$ cat config.mk
export PLATFORM = asap7
export DESIGN_NAME = flow_decoder
export DESIGN_NICKNAME = d
export VERILOG_FILES = /design/src/rtl/flow_decoder.sv
export SDC_FILE = /design/constraint.sdc
export NUM_CORES = 1
export LEC_CHECK = 0
export ABC_AREA = 0
export BUFFER_PORTS_ARGS = -buffer_cell BUFx2_ASAP7_75t_R
export CORE_MARGIN = 2
export CORE_UTILIZATION = 49
export CORNER = WC
export DETAILED_ROUTE_END_ITERATION = 7
export MAX_ROUTING_LAYER = M5
export PLACE_DENSITY = 0.75
export SYNTH_ARGS = -nofsm -noshare
export SYNTH_HDL_FRONTEND = slang
export SYNTH_SLANG_ARGS = --single-unit
$ cat constraint.sdc
# times in ps, capacitances in fF
create_clock -name clk -period 360 [get_ports clk]
set_input_delay 72 -clock clk [delete_from_list [all_inputs] [get_ports clk]]
set_output_delay 72 -clock clk [all_outputs]
set_load 0.5 [all_outputs]
$ cat src/rtl/flow_decoder.sv
`timescale 1ns/1ps
// flow_decoder: one-stage registered decoder for jump/call/return flow ops,
// with a return-address stack and sticky overflow/underflow flags.
// Ports: clk, rst (async, active high); in_valid/in_ready with instr, pc,
// zero_flag; flush; out_valid/out_ready with op_code, source1/2,
// destination, *_choice, jmp/cal/ret/push/pop, target_pc, stack_level,
// stack_overflow, stack_underflow.
module flow_decoder #(
    parameter int PC_WIDTH          = 5,
    parameter int OPCODE_WIDTH      = 5,
    parameter int VALUE_WIDTH       = 8,
    parameter int STACK_DEPTH       = 4,
    parameter int INSTRUCTION_WIDTH = OPCODE_WIDTH + 3*VALUE_WIDTH + 8
) (
    input  logic                               clk,
    input  logic                               rst,
    input  logic                               in_valid,
    output logic                               in_ready,
    input  logic [INSTRUCTION_WIDTH-1:0]       instr,
    input  logic [PC_WIDTH-1:0]                pc,
    input  logic                               zero_flag,
    input  logic                               flush,
    output logic                               out_valid,
    input  logic                               out_ready,
    output logic [OPCODE_WIDTH-1:0]            op_code,
    output logic [VALUE_WIDTH-1:0]             source1,
    output logic [VALUE_WIDTH-1:0]             source2,
    output logic [VALUE_WIDTH-1:0]             destination,
    output logic [1:0]                         source1_choice,
    output logic [1:0]                         source2_choice,
    output logic [1:0]                         destination_choice,
    output logic                               jmp,
    output logic                               cal,
    output logic                               ret,
    output logic                               push,
    output logic                               pop,
    output logic [PC_WIDTH-1:0]                target_pc,
    output logic [$clog2(STACK_DEPTH+1)-1:0]   stack_level,
    output logic                               stack_overflow,
    output logic                               stack_underflow
);

    localparam int V     = VALUE_WIDTH;
    localparam int LW    = $clog2(STACK_DEPTH + 1);
    localparam int IDX_W = (STACK_DEPTH > 1) ? $clog2(STACK_DEPTH) : 1;

    localparam logic [OPCODE_WIDTH-1:0] OP_JMP     = OPCODE_WIDTH'(16);
    localparam logic [OPCODE_WIDTH-1:0] OP_IF0JUMP = OPCODE_WIDTH'(17);
    localparam logic [OPCODE_WIDTH-1:0] OP_IF1JUMP = OPCODE_WIDTH'(18);
    localparam logic [OPCODE_WIDTH-1:0] OP_CALL    = OPCODE_WIDTH'(19);
    localparam logic [OPCODE_WIDTH-1:0] OP_CAL0    = OPCODE_WIDTH'(20);
    localparam logic [OPCODE_WIDTH-1:0] OP_CAL1    = OPCODE_WIDTH'(21);
    localparam logic [OPCODE_WIDTH-1:0] OP_RET     = OPCODE_WIDTH'(22);
    localparam logic [OPCODE_WIDTH-1:0] OP_RET0    = OPCODE_WIDTH'(23);
    localparam logic [OPCODE_WIDTH-1:0] OP_RET1    = OPCODE_WIDTH'(24);

    logic [OPCODE_WIDTH-1:0] f_op;
    logic [V-1:0]            f_src1;
    logic [V-1:0]            f_src2;
    logic [V-1:0]            f_dst;
    logic [PC_WIDTH-1:0]     jump_addr;
    logic                    unused_bits;

    assign f_op        = instr[OPCODE_WIDTH+3*V+7 : 3*V+8];
    assign f_src1      = instr[3*V+7 : 2*V+8];
    assign f_src2      = instr[2*V+7 : V+8];
    assign f_dst       = instr[V+7 : 8];
    assign jump_addr   = f_src1[PC_WIDTH-1:0];
    assign unused_bits = &{1'b0, instr[7:6]};

    logic [PC_WIDTH-1:0] stack_mem [STACK_DEPTH];

    logic             stack_full;
    logic             stack_empty;
    logic [IDX_W-1:0] push_idx;
    logic [IDX_W-1:0] top_idx;

    assign stack_full  = (stack_level == LW'(STACK_DEPTH));
    assign stack_empty = (stack_level == '0);
    assign push_idx    = IDX_W'(stack_level);
    assign top_idx     = IDX_W'(stack_level - LW'(1));

    logic xfer;

    assign in_ready = !flush && (!out_valid || out_ready);
    assign xfer     = in_valid && in_ready;

    logic take_jump;
    logic take_call;
    logic take_ret;

    always_comb begin
        take_jump = 1'b0;
        take_call = 1'b0;
        take_ret  = 1'b0;
        case (f_op)
            OP_JMP:     take_jump = 1'b1;
            OP_IF0JUMP: take_jump = !zero_flag;
            OP_IF1JUMP: take_jump = zero_flag;
            OP_CALL:    take_call = 1'b1;
            OP_CAL0:    take_call = !zero_flag;
            OP_CAL1:    take_call = zero_flag;
            OP_RET:     take_ret  = 1'b1;
            OP_RET0:    take_ret  = !zero_flag;
            OP_RET1:    take_ret  = zero_flag;
            default:    ;
        endcase
    end

    // A return on an empty stack still signals ret/pop but lands on 0.
    logic [PC_WIDTH-1:0] next_target;

    always_comb begin
        next_target = '0;
        if (take_jump || take_call) begin
            next_target = jump_addr;
        end else if (take_ret && !stack_empty) begin
            next_target = stack_mem[top_idx];
        end
    end

    always_ff @(posedge clk or posedge rst) begin
        if (rst) begin
            out_valid          <= 1'b0;
            op_code            <= '0;
            source1            <= '0;
            source2            <= '0;
            destination        <= '0;
            source1_choice     <= '0;
            source2_choice     <= '0;
            destination_choice <= '0;
            jmp                <= 1'b0;
            cal                <= 1'b0;
            ret                <= 1'b0;
            push               <= 1'b0;
            pop                <= 1'b0;
            target_pc          <= '0;
            stack_level        <= '0;
            stack_overflow     <= 1'b0;
            stack_underflow    <= 1'b0;
            for (int i = 0; i < STACK_DEPTH; i++) begin
                stack_mem[i] <= '0;
            end
        end else if (xfer) begin
            out_valid          <= 1'b1;
            op_code            <= f_op;
            source1            <= f_src1;
            source2            <= f_src2;
            destination        <= f_dst;
            source1_choice     <= instr[5:4];
            source2_choice     <= instr[3:2];
            destination_choice <= instr[1:0];
            jmp                <= take_jump || take_call;
            cal                <= take_call;
            ret                <= take_ret;
            push               <= take_call;
            pop                <= take_ret;
            target_pc          <= next_target;
            if (take_call) begin
                if (!stack_full) begin
                    stack_mem[push_idx] <= pc + PC_WIDTH'(1);
                    stack_level         <= stack_level + LW'(1);
                end else begin
                    stack_overflow <= 1'b1;
                end
            end
            if (take_ret) begin
                if (!stack_empty) begin
                    stack_level <= stack_level - LW'(1);
                end else begin
                    stack_underflow <= 1'b1;
                end
            end
        end else if (flush || out_ready) begin
            out_valid <= 1'b0;
        end
    end

endmodule

### Word-level counts from Yosys, hierarchy flattened

Cells that the tools add are included.

* word-level logic and storage cells: 71
* bits of input ports: 48
* register bits: 69
* output and inout port bits: 52

* eq/ne operators: 10
* magnitude comparators: 3
* reductions and logical operators: 16
* multiplexer cells: 17
* bitwise gates (word level): 3
* add/subtract/negate cells: 3

Operators by type and width (count)
* $eq 5x5->1 const B: 9
* $mux 5: 5
* $bwmux 20: 1
* $mux 3: 4
* $bmux 5 s2: 1
* $demux 5 s2: 1
* $pmux 1 s3: 3
* $reduce_and 3->1: 3
* $ge 3x3->1 const B: 2
* $not 2->3: 2
* $add 5x1->5 const B: 1
* $logic_and 1x1->1: 4
* $logic_not 1->1: 4
* $add 3x1->3 const B: 1
* $eq 3x3->1 const B: 1
* $logic_not 3->1: 1
* $logic_or 1x1->1: 3
* $lt 3x1->1 const B: 1
* $sub 3x1->3 const B: 1
* $mux 1: 2
* $reduce_bool 2->1: 1
* $not 1->1: 1

### Logic depth before layout (Yosys ltp)

Gate-level depths: netlist (run 1).

* depth in word-level cells: 7
* mapped depth: 8
* depth with buffers taken out: 6

### Worst setup path before layout (run 1)

No wires, ideal clock.

* kind: input-to-reg
* start point: input port instr[34]
* end point: register stack_mem[5] (netlist name)
* setup slack: -21.0 ps
* arrival: 343.2 ps
* data required time: 322.2 ps
* stages on the path: 7
* setup time: 37.8 ps
* cell sequence: BUFx6f -> AND2x4 -> AND3x1 -> OA31x2 -> AND4x2 -> NAND2x1 -> AOI21x1

* longest elaborated chain between the ends: 3
* elaborated cells between the ends (all ways): 5

RTL lines
* from (decl): line 19 `input logic [INSTRUCTION_WIDTH-1:0] instr,`
* $eq 5x5->1: line 96 `case (f_op)`
* $pmux 1 s3 *: line 96
* $reduce_and 3->1 (no line) *
* to (signal, indexed assignment): line 161 `stack_mem[push_idx] <= pc + PC_WIDTH'(1);`
* to (decl): line 71 `logic [PC_WIDTH-1:0] stack_mem [STACK_DEPTH];`

Every way passes the cells marked *; elsewhere a longest branch is shown, timed or not.
A chain may end at the register's enable or synchronous reset.

### Final worst setup path (run 1)

* start point: register out_valid
* end point: register stack_level[1]

* longest elaborated chain between the ends: 4

RTL lines
* from (decl): line 23 `output logic out_valid,`
* from (signal assigned): line 124 `out_valid <= 1'b0;`
* from (signal assigned): line 145 `out_valid <= 1'b1;`
* from (signal assigned): line 175 `out_valid <= 1'b0;`
* $logic_not 1->1: line 85 `assign in_ready = !flush && (!out_valid || out_ready);`
* $logic_or 1x1->1: line 85
* $logic_and 1x1->1: line 85
* $logic_and 1x1->1: line 86 `assign xfer = in_valid && in_ready;`
* to (signal assigned): line 162 `stack_level <= stack_level + LW'(1);`
* to (signal assigned): line 169 `stack_level <= stack_level - LW'(1);`
* to (decl): line 38 `output logic [$clog2(STACK_DEPTH+1)-1:0] stack_level,`

No other way between the ends.

==> reports/metrics.cfg, run 1 <==
[worst_setup_path]
crit_path_max_incr_delay_ps=102
startpoint_type=flip-flop
worstPathRequired_ps=425
slowest_stage=DFFASRHQNx1
cp-end-kind=flip-flop
crit_fanout=5
worstPathArrival_ps=456
path_cells=NOR2x1, NOR2x1, AND2x2, BUFx3, AND3x1, AND4x1, OR4x1
cp_common_cell=NOR2x1
criticalPathCategory=reg2reg

[timing]
finalHoldViolCount=0
slew_violations=0
rsz0062_at_grt=yes
tightest_slew_ps=118
finalSetupViolations=66
worst_clock_skew_ps=9.42
setup_slack_ps=-31.0
whs_ps=12.9
period_needed_ps=391
fmax_mhz=2560
relSlewSlack=0.631
post-route-period-util=1.09

[synthesis]
yosys_warnings=1
ys_seq_area_frac=0.506
synthCells=355
ys_ff_latch=69
synth.cell_area_um2=51.6
syn_avg_cell_area_um2=0.145
synthDistinctLibCells=35

[final_layout]
nNetsFinal=621
drive_gt1_frac=0.510
antenna_cells=0
area_delta_synth_final_pct=35.0
final_area_um2=69.7

[clock_tree]
cts_tree=done
clock_latency_ps=95
numCtsBuffers=9
clk_pin_slew_ps=47
cts_buffer_depth=2
htree_levels=3
clock-root-buffer=BUFx2
cts_num_sinks=69

[floorplanning]
ios=100
die_area_um2=204
start_util=0.507
core-area_um2=102
dieWidth_um=14.3
rows=37
die_h_um=14.3

[drt]
firstDrtPassIters=4
vias=3925
drt_iter0_drc=78
ant_nets=0
drc=0
m3_length_um=554
wl_m2_um=450
highest_layer=M5
avgRoutedWirePerCell_um=1.82
wl_um=1190
avgViaCountPerCell=6.02
route.m4.wl_um=121

[grt]
grt_pass1_vias=3525
grt_use_total=0.0870
grt_pass1_wl_um=1790
gr-total-overflow=0
grt_max_degree=36

[place]
io_buffers=97
place_ws_ps=-43.1
placed_area_um2=65.7
dp_hpwl_um=888
globalplace.congestion=0.608

[outcome]
violations=negative setup slack
status=finished with violations

[run]
maxCapViolCount=0

[pwr]
vdd_drop_max_mv=3.02
powerDensity_nw_per_um2=7020
power.leakage_nw=747

[worst_hold_path]
hp-class=in2reg

routing by layer:
| metal | GRT usage | vias up |
|---|---|---|
| M3 | 0.120 | 249 |
| M7 | - | - |
| M1 | - | 1526 |
| M4 | 0.0242 | 56 |
| M5 | 0.0304 | 0 |
| M6 | - | 0 |
| M2 | 0.155 | 2094 |
layout by cell type (no fill, tap or decap), types with 2 or more instances in the layout:
cell and instances:
INVx3 2, BUFx6f 13, BUFx8 2, OAI21x1 6
AND4x2 8, OA21x2 38, AO222x2 5, INVx2 3
INVx1 58, OR4x1 2, OA211x2 5, NAND2x1 13
XNOR2x2 3, NOR2x1 3, BUFx2 149, TIEHIx1 69
AND4x1 3, AOI21x1 21, BUFx3 10, DFFASRHQNx1 69
OR2x2 35, AND2x2 7, AO21x1 15, AND3x1 19
NAND2x2 3, OR3x2 3
critical path: cells and delay by family (launching register included):
kind / cells / cell delay (ps)
simple gates: 6 / 222
flops: 1 / 102
buf+inv: 1 / 39
through the flow:
stage	setup TNS, ps	power (mW)	utilization	instances
6_report	-771	0.489	0.684	652
5_1_grt	-1494	0.508	0.684	652
4_1_cts	-399	0.483	0.666	637
3_5_place_dp	-1983	0.373	0.645	617
3_3_place_gp	-1752	0.371	0.645	617
2_1_floorplan	-33.5	0.322	-	423
repair_timing:
| item | in CTS | in global routing |
|---|---|---|
| endpoints found under the hold margin | 21 | 0 |
| hold buffers | 1 | 0 |
| setup buffers | 3 | 11 |
| setup endpoints to repair | 60 | 70 |
| resized for setup | 17 | 19 |
| gates cloned | 0 | 5 |
| pin swaps | 10 | 3 |
area by class of cell:
class	count	area, um2
clock buffers	16	1.50
multi-input cells	201	21.1
repair buffers	160	12.9
fillers	526	32.3
inverters	63	2.86
well taps	74	2.16
flip-flops and latches	69	26.2
tie cells	69	3.02
report_power, final:
part           leakage (nW)  total (mW)  switching [mW]  internal [mW]
clock network          23.1       0.108          0.0564         0.0515
registers               182       0.200          0.0138          0.186
logic                   542       0.181          0.0854         0.0953
total                   747       0.489           0.156          0.333
sequential cells by signal, indices dropped and copies added (netlist names), 2 cells and up:
register and flops:
op_code 5, source2_choice 2, destination 8, target_pc 5, source1 8, source2 8, stack_mem 20, destination_choice 2
source1_choice 2, stack_level 3
logic make-up after synthesis:
| logic type | count (synthesis) | synth area share |
|---|---|---|
| and+or+nand+nor | 104 | 0.190 |
| other | 1 | 0.000847 |
| AOI/OAI and AO/OA | 93 | 0.201 |
| buffers and inverters | 84 | 0.0895 |
| xor gates and xnor gates | 4 | 0.0124 |
| DFF | 69 | 0.506 |
worst paths after layout:
| check | from | to | slack (ps) | cells after the start |
|---|---|---|---|---|
| worst min-delay path | instr[27] | target_pc[3] | 13 | 2 |
| max in group asynchronous | rst | source2[4] | 212 | 4 |
| worst min register to register | stack_mem[7] | stack_mem[7] | 81 | 1 |
| worst max register to register | out_valid | stack_level[1] | -31 | 7 |
| min in group asynchronous | rst | stack_mem[9] | 21 | 3 |
| worst max-delay path | out_valid | stack_level[1] | -31 | 7 |
synthesized netlist by cell type:
cell type,n,share of area
OR5x2,1,0.0025
BUFx12f,1,0.0051
BUFx3,2,0.0034
OR4x1,2,0.0040
INVx1,63,0.053
AND3x4,1,0.0040
OR5x1,1,0.0023
OA211x2,5,0.011
AND2x2,7,0.012
DFFASRHQNx1,69,0.51
OA31x2,1,0.0042
AND3x1,19,0.032
AND5x1,1,0.0023
AOI21x1,21,0.047
XNOR2x2,3,0.0093
BUFx4f,1,0.0023
OA21x2,38,0.075
AO22x1,1,0.0025
BUFx2,16,0.023
OAI21x1,6,0.014
XOR2x2,1,0.0031
AND2x4,1,0.0028
BUFx6f,1,0.0028
NOR2x1,4,0.0068
AO211x2,1,0.0045
NAND2x1,15,0.025
AND4x2,7,0.016
NAND3x1,1,0.0031
OR2x2,35,0.059
NAND2x2,1,0.0028
AO21x1,15,0.025
AO222x2,5,0.017
TIEHIx1,1,0.00085
AND4x1,4,0.0079
OR3x1,4,0.0068
Power figures use the tool's default switching activity.
==> run 2, diff against run 1 <==
==> config.mk (replaced) <==
export PLATFORM = asap7
export DESIGN_NAME = flow_decoder
export DESIGN_NICKNAME = d
export VERILOG_FILES = /design/src/rtl/flow_decoder.sv
export SDC_FILE = /design/constraint.sdc
export NUM_CORES = 1
export LEC_CHECK = 0
export ABC_AREA = 1
export BUFFER_PORTS_ARGS = -buffer_cell BUFx2_ASAP7_75t_R
export CORE_MARGIN = 2
export CORE_UTILIZATION = 50
export CORNER = WC
export DETAILED_ROUTE_END_ITERATION = 7
export MAX_ROUTING_LAYER = M5
export PLACE_DENSITY = 0.76
export SYNTH_ARGS = -nofsm -noshare
export SYNTH_HDL_FRONTEND = slang
export SYNTH_SLANG_ARGS = --single-unit
==> run 2 against run 1 <==
  * Synthesized cell count is 13% higher
  * Sequential power is 7% lower
  * Worst setup slack better by 6.8 ps
  * Critical path depth is 3 lower
  * Utilization is 2.8 points higher
  * Clock skew is 0.27 ps higher
  * Largest power group is now combinational cells
  * The run still ends with negative setup slack unresolved
  * Cell count is 13% higher
  * Via count is 9.7% higher
  * Combinational power is 23% higher
  * Synthesized area is 6.8% higher
  * Critical path type is now reg2out
  * Register-to-register slack better by 8 ps
==> reports/metrics.cfg, run 2 <==
[clock_tree]
cts_buffer_depth=2  ; unchanged
clk_pin_slew_ps=55  ; was 47 ps
htree_levels=3  ; unchanged
clock_latency_ps=97  ; was 95 ps
clock-root-buffer=BUFx2  ; unchanged
numCtsBuffers=9  ; unchanged
cts_num_sinks=69  ; unchanged
cts_tree=done  ; unchanged

[worst_setup_path]
worst-path-stages=4  ; was 7
cp-startpoint=out_valid  ; unchanged
cp_common_cell=BUFx3  ; was NOR2x1
slowest_stage=DFFASRHQNx1  ; unchanged
cp-end-kind=output pin  ; was flip-flop
cp_top_family=flip-flops  ; was simple AND/OR/NAND/NOR gates
r2r_start=out_valid  ; unchanged
path_cells=OAI21x1, BUFx3, INVx2, BUFx3  ; was NOR2x1, NOR2x1, AND2x2, BUFx3, AND3x1, AND4x1, OR4x1
worstPathArrival_ps=312  ; was 456 ps
worst-path-buf-inv=3  ; was 1
reg2reg_to=stack_mem[11]  ; was stack_level[1]
crit_path_max_incr_delay_ps=107  ; was 102 ps
crit_fanout=2  ; was 5
worstSetupEndpoint=in_ready  ; was stack_level[1]
worstPathRequired_ps=288  ; was 425 ps
r2r_cells=8  ; was 7
startpoint_type=flip-flop  ; unchanged
worst-r2r-setup-slack_ps=-23  ; was -31 ps
criticalPathCategory=reg2out  ; was reg2reg

[timing]
tightest_slew_ps=131  ; was 118 ps
slew_violations=0  ; unchanged
finalSetupViolations=23  ; was 66
post-route-period-util=1.07  ; was 1.09
fmax_mhz=2600  ; was 2560 MHz
worst_clock_skew_ps=9.69  ; was 9.42 ps
period_needed_ps=384  ; was 391 ps
rsz0062_at_grt=yes  ; unchanged
finalHoldViolCount=0  ; unchanged
relSlewSlack=0.590  ; was 0.631
setup_slack_ps=-24.2  ; was -31.0 ps
fin_tns_setup_ps=-372  ; was -771 ps

[drt]
ant_nets=0  ; unchanged
avgRoutedWirePerCell_um=1.73  ; was 1.82 um
firstDrtPassIters=4  ; unchanged
vias=4306  ; was 3925
drc=0  ; unchanged
wl_um=1280  ; was 1190 um
avgViaCountPerCell=5.84  ; was 6.02
drt_iter0_drc=78  ; unchanged

[synthesis]
synth_area_leaders=DFFASRHQNx1 (47%), OAI21x1 (10%), NOR2x1 (9.4%), INVx1 (6.4%), AO21x1 (6.3%)  ; was DFFASRHQNx1 (51%), OA21x2 (7.5%), OR2x2 (5.9%), INVx1 (5.3%), AOI21x1 (4.7%)
syn_avg_cell_area_um2=0.138  ; was 0.145 um2
yosys_warnings=1  ; unchanged
synthMostInstantiatedCell=INVx1  ; was DFFASRHQNx1
ys_top_cells_by_count=INVx1 (81), DFFASRHQNx1 (69), NOR2x1 (59), OAI21x1 (49), AO21x1 (40)  ; was DFFASRHQNx1 (69), INVx1 (63), OA21x2 (38), OR2x2 (35), AOI21x1 (21)
synth.cell_area_um2=55.2  ; was 51.6 um2
yosysTopAreaCellShare=0.474  ; was 0.506
synthDistinctLibCells=30  ; was 35
postSynth.asyncResetShare=1.00  ; unchanged
synth_top_area_cell=DFFASRHQNx1  ; unchanged
synthCells=401  ; was 355
ys_ff_latch=69  ; unchanged
ys_seq_area_frac=0.474  ; was 0.506
synth-main-ff-cell=DFFASRHQNx1  ; unchanged

[grt]
grt_use_total=0.0957  ; was 0.0870
gr-total-overflow=0  ; unchanged
grt_pass1_vias=4061  ; was 3525
grt_pass1_wl_um=2020  ; was 1790 um
grt_max_degree=52  ; was 36

[final_layout]
mostFrequentLayoutCell=BUFx2  ; unchanged
largest_reg_flops=20  ; unchanged
final_util=0.711  ; was 0.684
final_cell_mix=BUFx2 (172), INVx1 (76), DFFASRHQNx1 (69), TIEHIx1 (69), NOR2x1 (60)  ; was BUFx2 (149), DFFASRHQNx1 (69), TIEHIx1 (69)
area_delta_synth_final_pct=37.9  ; was 35.0%
regMostFlops=stack_mem  ; unchanged
antenna_cells=0  ; unchanged
nNetsFinal=704  ; was 621
drive_gt1_frac=0.369  ; was 0.510

[place]
globalplace.congestion=0.587  ; was 0.608
io_buffers=97  ; unchanged
dp_hpwl_um=949  ; was 888 um

[outcome]
violations=negative setup slack  ; unchanged
status=finished with violations  ; unchanged

[worst_hold_path]
hp-class=in2reg  ; unchanged
hold_depth=3  ; was 2

[floorplanning]
ios=100  ; unchanged
die_h_um=14.5  ; was 14.3 um
dieWidth_um=14.5  ; was 14.3 um
rows=38  ; was 37
start_util=0.516  ; was 0.507
die_area_um2=210  ; was 204 um2
core-area_um2=107  ; was 102 um2

[run]
maxCapViolCount=0  ; unchanged

[pwr]
vdd_drop_max_mv=3.83  ; was 3.02 mV
power.leakage_nw=784  ; was 747 nW
powerDensity_nw_per_um2=6820  ; was 7020 nW/um2

run 2: changes by cell type after synthesis, sizes merged, moves of 18 or more:
cell	delta
AND3	-18
AO21	+25
INV	+26
NOR2	+59
OA21	-38
OAI21	+43
OR2	-35
run 2: power by group:
group          internal (mW)  leakage, nW  switching, mW
Sequential             0.170          148         0.0173
Clock                 0.0449         23.6         0.0651
Combinational          0.106          612          0.115
Total                  0.321          784          0.198
run 2: timing repair:
item                                   4_1_cts  5_1_grt
gates resized for setup                     20       23
pin swaps                                   15       10
setup endpoints to repair                   39       69
setup buffers                               13        9
endpoints found under the hold margin       62        3
cloned                                       1        1
hold buffers                                33        3
run 2: worst min-delay path: stages:
cell     delay [ps]
BUFx2            22
BUFx2            39
OAI21x1          17
run 2: kinds of logic after synthesis:
group | share of synthesized area
flip-flops | 0.474
AND/OR/NAND/NOR | 0.177
buffers and inverters | 0.109
AO/OA/AOI/OAI | 0.225
other | 0.000793
XOR/XNOR | 0.0148
run 2: cell type report:
class                   instances  area (um2)
fillers                       518        30.9
clock inverters                 4       0.350
flip-flops and latches         69        26.2
inverters                      89        4.24
multi-input cells             224        23.2
well taps                      76        2.22
tie cells                      69        3.02
clock buffers                  12        1.14
repair buffers                194        15.7
run 2: layer usage:
metal	global-route usage	wire length (um)	vias to the layer above
M1	-	-	1668
M5	0.0275	59	0
M7	-	0	-
M6	-	0	0
M2	0.169	472	2300
M4	0.0226	146	51
M3	0.141	599	287
run 2: stage by stage:
step / cell area, um2 / std cells / setup slack (ps) / hold WS, ps / total power [mW]
floorplan: 58.2 / 469 / -11.9 / 78.1 / 0.324
finish: 76.1 / 737 / -24.2 / 20.3 / 0.519
global placement: 69.1 / 663 / -17.7 / 93.9 / 0.372
detailed placement: 69.1 / 663 / -24.2 / 96.1 / 0.376
CTS: 74.5 / 725 / -32.0 / 0.670 / 0.503
global route: 76.1 / 737 / -39.8 / 10.3 / 0.541
run 2: worst min-delay path by stage:
| stage | to | from | slack [ps] |
|---|---|---|---|
| 5_1_grt | source2[2] | instr[18] | 10 |
| 3_3_place_gp | stack_mem[4] | stack_mem[4] | 94 |
| 4_1_cts | op_code[3] | instr[35] | 0.7 |
| 2_1_floorplan | target_pc[3] | instr[27] | 78 |
| 6_report | stack_mem[0] | pc[0] | 20 |
| 3_5_place_dp | stack_mem[8] | stack_mem[8] | 96 |
==> run 3, diff against run 2 <==
--- a/config.mk
+++ b/config.mk
@@ -6,13 +6,16 @@
 export NUM_CORES = 1
 export LEC_CHECK = 0
 export ABC_AREA = 1
+export ABC_CLOCK_PERIOD_IN_PS = 360
 export BUFFER_PORTS_ARGS = -buffer_cell BUFx2_ASAP7_75t_R
 export CORE_MARGIN = 2
 export CORE_UTILIZATION = 50
 export CORNER = WC
 export DETAILED_ROUTE_END_ITERATION = 7
+export GPL_ROUTABILITY_DRIVEN = 0
 export MAX_ROUTING_LAYER = M5
 export PLACE_DENSITY = 0.76
+export SKIP_CTS_REPAIR_TIMING = 1
 export SYNTH_ARGS = -nofsm -noshare
 export SYNTH_HDL_FRONTEND = slang
 export SYNTH_SLANG_ARGS = --single-unit
==> run 3 against run 2 <==
  * The run still ends with negative setup slack unresolved
  * Global-route usage is 0.65 points lower
  * Clock power hardly changed
  * Combinational power hardly changed
  * Worst setup slack worse by 0.40 ps
  * Cell count is 0.14% lower
  * Critical path type unchanged
  * Fmax is 0.11% lower
  * Largest power group unchanged
==> reports/metrics.cfg, run 3 (synthesized netlist as in run 2, its figures left out) <==
[outcome]
status=finished with violations  ; unchanged
violations=negative setup slack  ; unchanged

[grt]
grt_use_total=0.0892  ; was 0.0957
grt_pass1_wl_um=1880  ; was 2020 um
grt_pass1_vias=3766  ; was 4061
gr-total-overflow=0  ; unchanged
grt_max_degree=52  ; unchanged

[pwr]
seq_power_share=0.361  ; about the same
power.leakage_nw=787  ; was 784 nW
netSwitchingFraction=0.382  ; was 0.381
power_mw=0.518  ; was 0.519 mW
p_sw_mw=0.198  ; about the same
vdd_drop_max_mv=4.10  ; was 3.83 mV
power_frac_comb=0.425  ; was 0.427
p_int_mw=0.320  ; was 0.321 mW
powerDensity_nw_per_um2=6810  ; was 6820 nW/um2
power_frac_clock=0.214  ; was 0.212

[worst_setup_path]
worstPathArrival_ps=313  ; was 312 ps
worst-path-buf-inv=3  ; unchanged
cp-end-kind=output pin  ; unchanged
path_cells=OAI21x1, BUFx3, INVx2, BUFx3  ; unchanged
criticalPathCategory=reg2out  ; unchanged
crit_path_max_incr_delay_ps=107  ; about the same
crit_fanout=2  ; unchanged
slowest_stage=DFFASRHQNx1  ; unchanged
cp_top_family=flip-flops  ; unchanged
worst-r2r-setup-slack_ps=-21  ; was -23 ps
cp_common_cell=BUFx3  ; unchanged
startpoint_type=flip-flop  ; unchanged
worstPathRequired_ps=288  ; about the same

[timing]
rsz0062_at_grt=yes  ; unchanged
slew_violations=0  ; unchanged
relSlewSlack=0.588  ; was 0.590
worst_clock_skew_ps=10.1  ; was 9.69 ps
setup_slack_ps=-24.6  ; was -24.2 ps
fin_tns_setup_ps=-357  ; was -372 ps
whs_ps=8.27  ; was 20.3 ps
finalSetupViolations=25  ; was 23
fmax_mhz=2600  ; about the same
post-route-period-util=1.07  ; about the same
period_needed_ps=385  ; was 384 ps
finalHoldViolCount=0  ; unchanged
tightest_slew_ps=132  ; was 131 ps

[drt]
vias=4289  ; was 4306
avgViaCountPerCell=5.83  ; was 5.84
avgRoutedWirePerCell_um=1.73  ; about the same
wl_um=1270  ; was 1280 um
firstDrtPassIters=3  ; was 4
ant_nets=0  ; unchanged
drc=0  ; unchanged
drt_iter0_drc=51  ; was 78

[final_layout]
final_area_um2=76.1  ; about the same
antenna_cells=0  ; unchanged
mostFrequentLayoutCell=BUFx2  ; unchanged
largest_reg_flops=20  ; unchanged
nNetsFinal=703  ; was 704
regMostFlops=stack_mem  ; unchanged
area_delta_synth_final_pct=37.9  ; about the same
final_cell_mix=BUFx2 (175), INVx1 (76), DFFASRHQNx1 (69), TIEHIx1 (69), NOR2x1 (58)  ; was BUFx2 (172), INVx1 (76), DFFASRHQNx1 (69), TIEHIx1 (69), NOR2x1 (60)
drive_gt1_frac=0.373  ; was 0.369

[floorplanning]
die_area_um2=210  ; unchanged
die_h_um=14.5  ; unchanged
dieWidth_um=14.5  ; unchanged
ios=100  ; unchanged
rows=38  ; unchanged
start_util=0.516  ; unchanged
core-area_um2=107  ; unchanged

[clock_tree]
clock_latency_ps=98  ; was 97 ps
numCtsBuffers=9  ; unchanged
cts_buffer_depth=2  ; unchanged
htree_levels=3  ; unchanged
clock-root-buffer=BUFx2  ; unchanged
cts_tree=done  ; unchanged
cts_num_sinks=69  ; unchanged
clk_pin_slew_ps=55  ; about the same

[place]
io_buffers=97  ; unchanged
placed_area_um2=69.1  ; unchanged
dp_hpwl_um=949  ; unchanged

[run]
maxCapViolCount=0  ; unchanged

[worst_hold_path]
hp-class=in2reg  ; unchanged

## run 3: through the flow
step | worst slack [ps] | util | cells
detailed placement | -24.2 | 0.646 | 663
global route | -40.8 | 0.711 | 736
CTS | -35.8 | 0.660 | 679
finish | -24.6 | 0.711 | 736
global placement | -17.7 | 0.646 | 663
floorplan | -11.9 | - | 469
## run 3: routing by layer
| metal | global-route usage | wire, um |
|---|---|---|
| M7 | - | 0 |
| M6 | - | 0 |
| M5 | 0.0289 | 62 |
| M4 | 0.0205 | 126 |
| M3 | 0.124 | 590 |
| M2 | 0.164 | 491 |
## run 3: final timing paths
check / from / cells past startpoint / endpoint
setup reg to reg: out_valid / 8 / stack_mem[11]
setup / recovery: out_valid / 4 / in_ready
hold reg to reg: stack_mem[8] / 3 / stack_mem[8]
min in group asynchronous: rst / 3 / destination[0]
max in group asynchronous: rst / 4 / destination[2]
hold / removal: instr[34] / 2 / op_code[2]
## run 3: final cells by class
cell class	instances	area [um2]
Tie cell	69	3.02
Tap cell	76	2.22
Clock inverter	4	0.350
Multi-Input combinational cell	223	23.2
Fill cell	502	30.9
Inverter	89	4.24
Sequential cell	69	26.2
Timing Repair Buffer	194	15.8
Clock buffer	12	1.14
## run 3: worst register-to-register path, stage delays in order, from the launching register on
cell and delay (ps):
DFFASRHQNx1 107, OAI21x1 39, NOR2x2 37, NAND2x2 36, INVx3 23, NAND2x2 32
BUFx6f 43, OAI21x1 19, OAI21x1 14
## run 3: power by group through the flow
stage | combinational, mW | sequential (mW) | clock [mW]
final | 0.220 | 0.187 | 0.111
after global routing | 0.232 | 0.189 | 0.118
after global placement | 0.181 | 0.191 | 0
after floorplan | 0.134 | 0.189 | 0
after CTS | 0.184 | 0.188 | 0.112
after detailed placement | 0.184 | 0.192 | 0
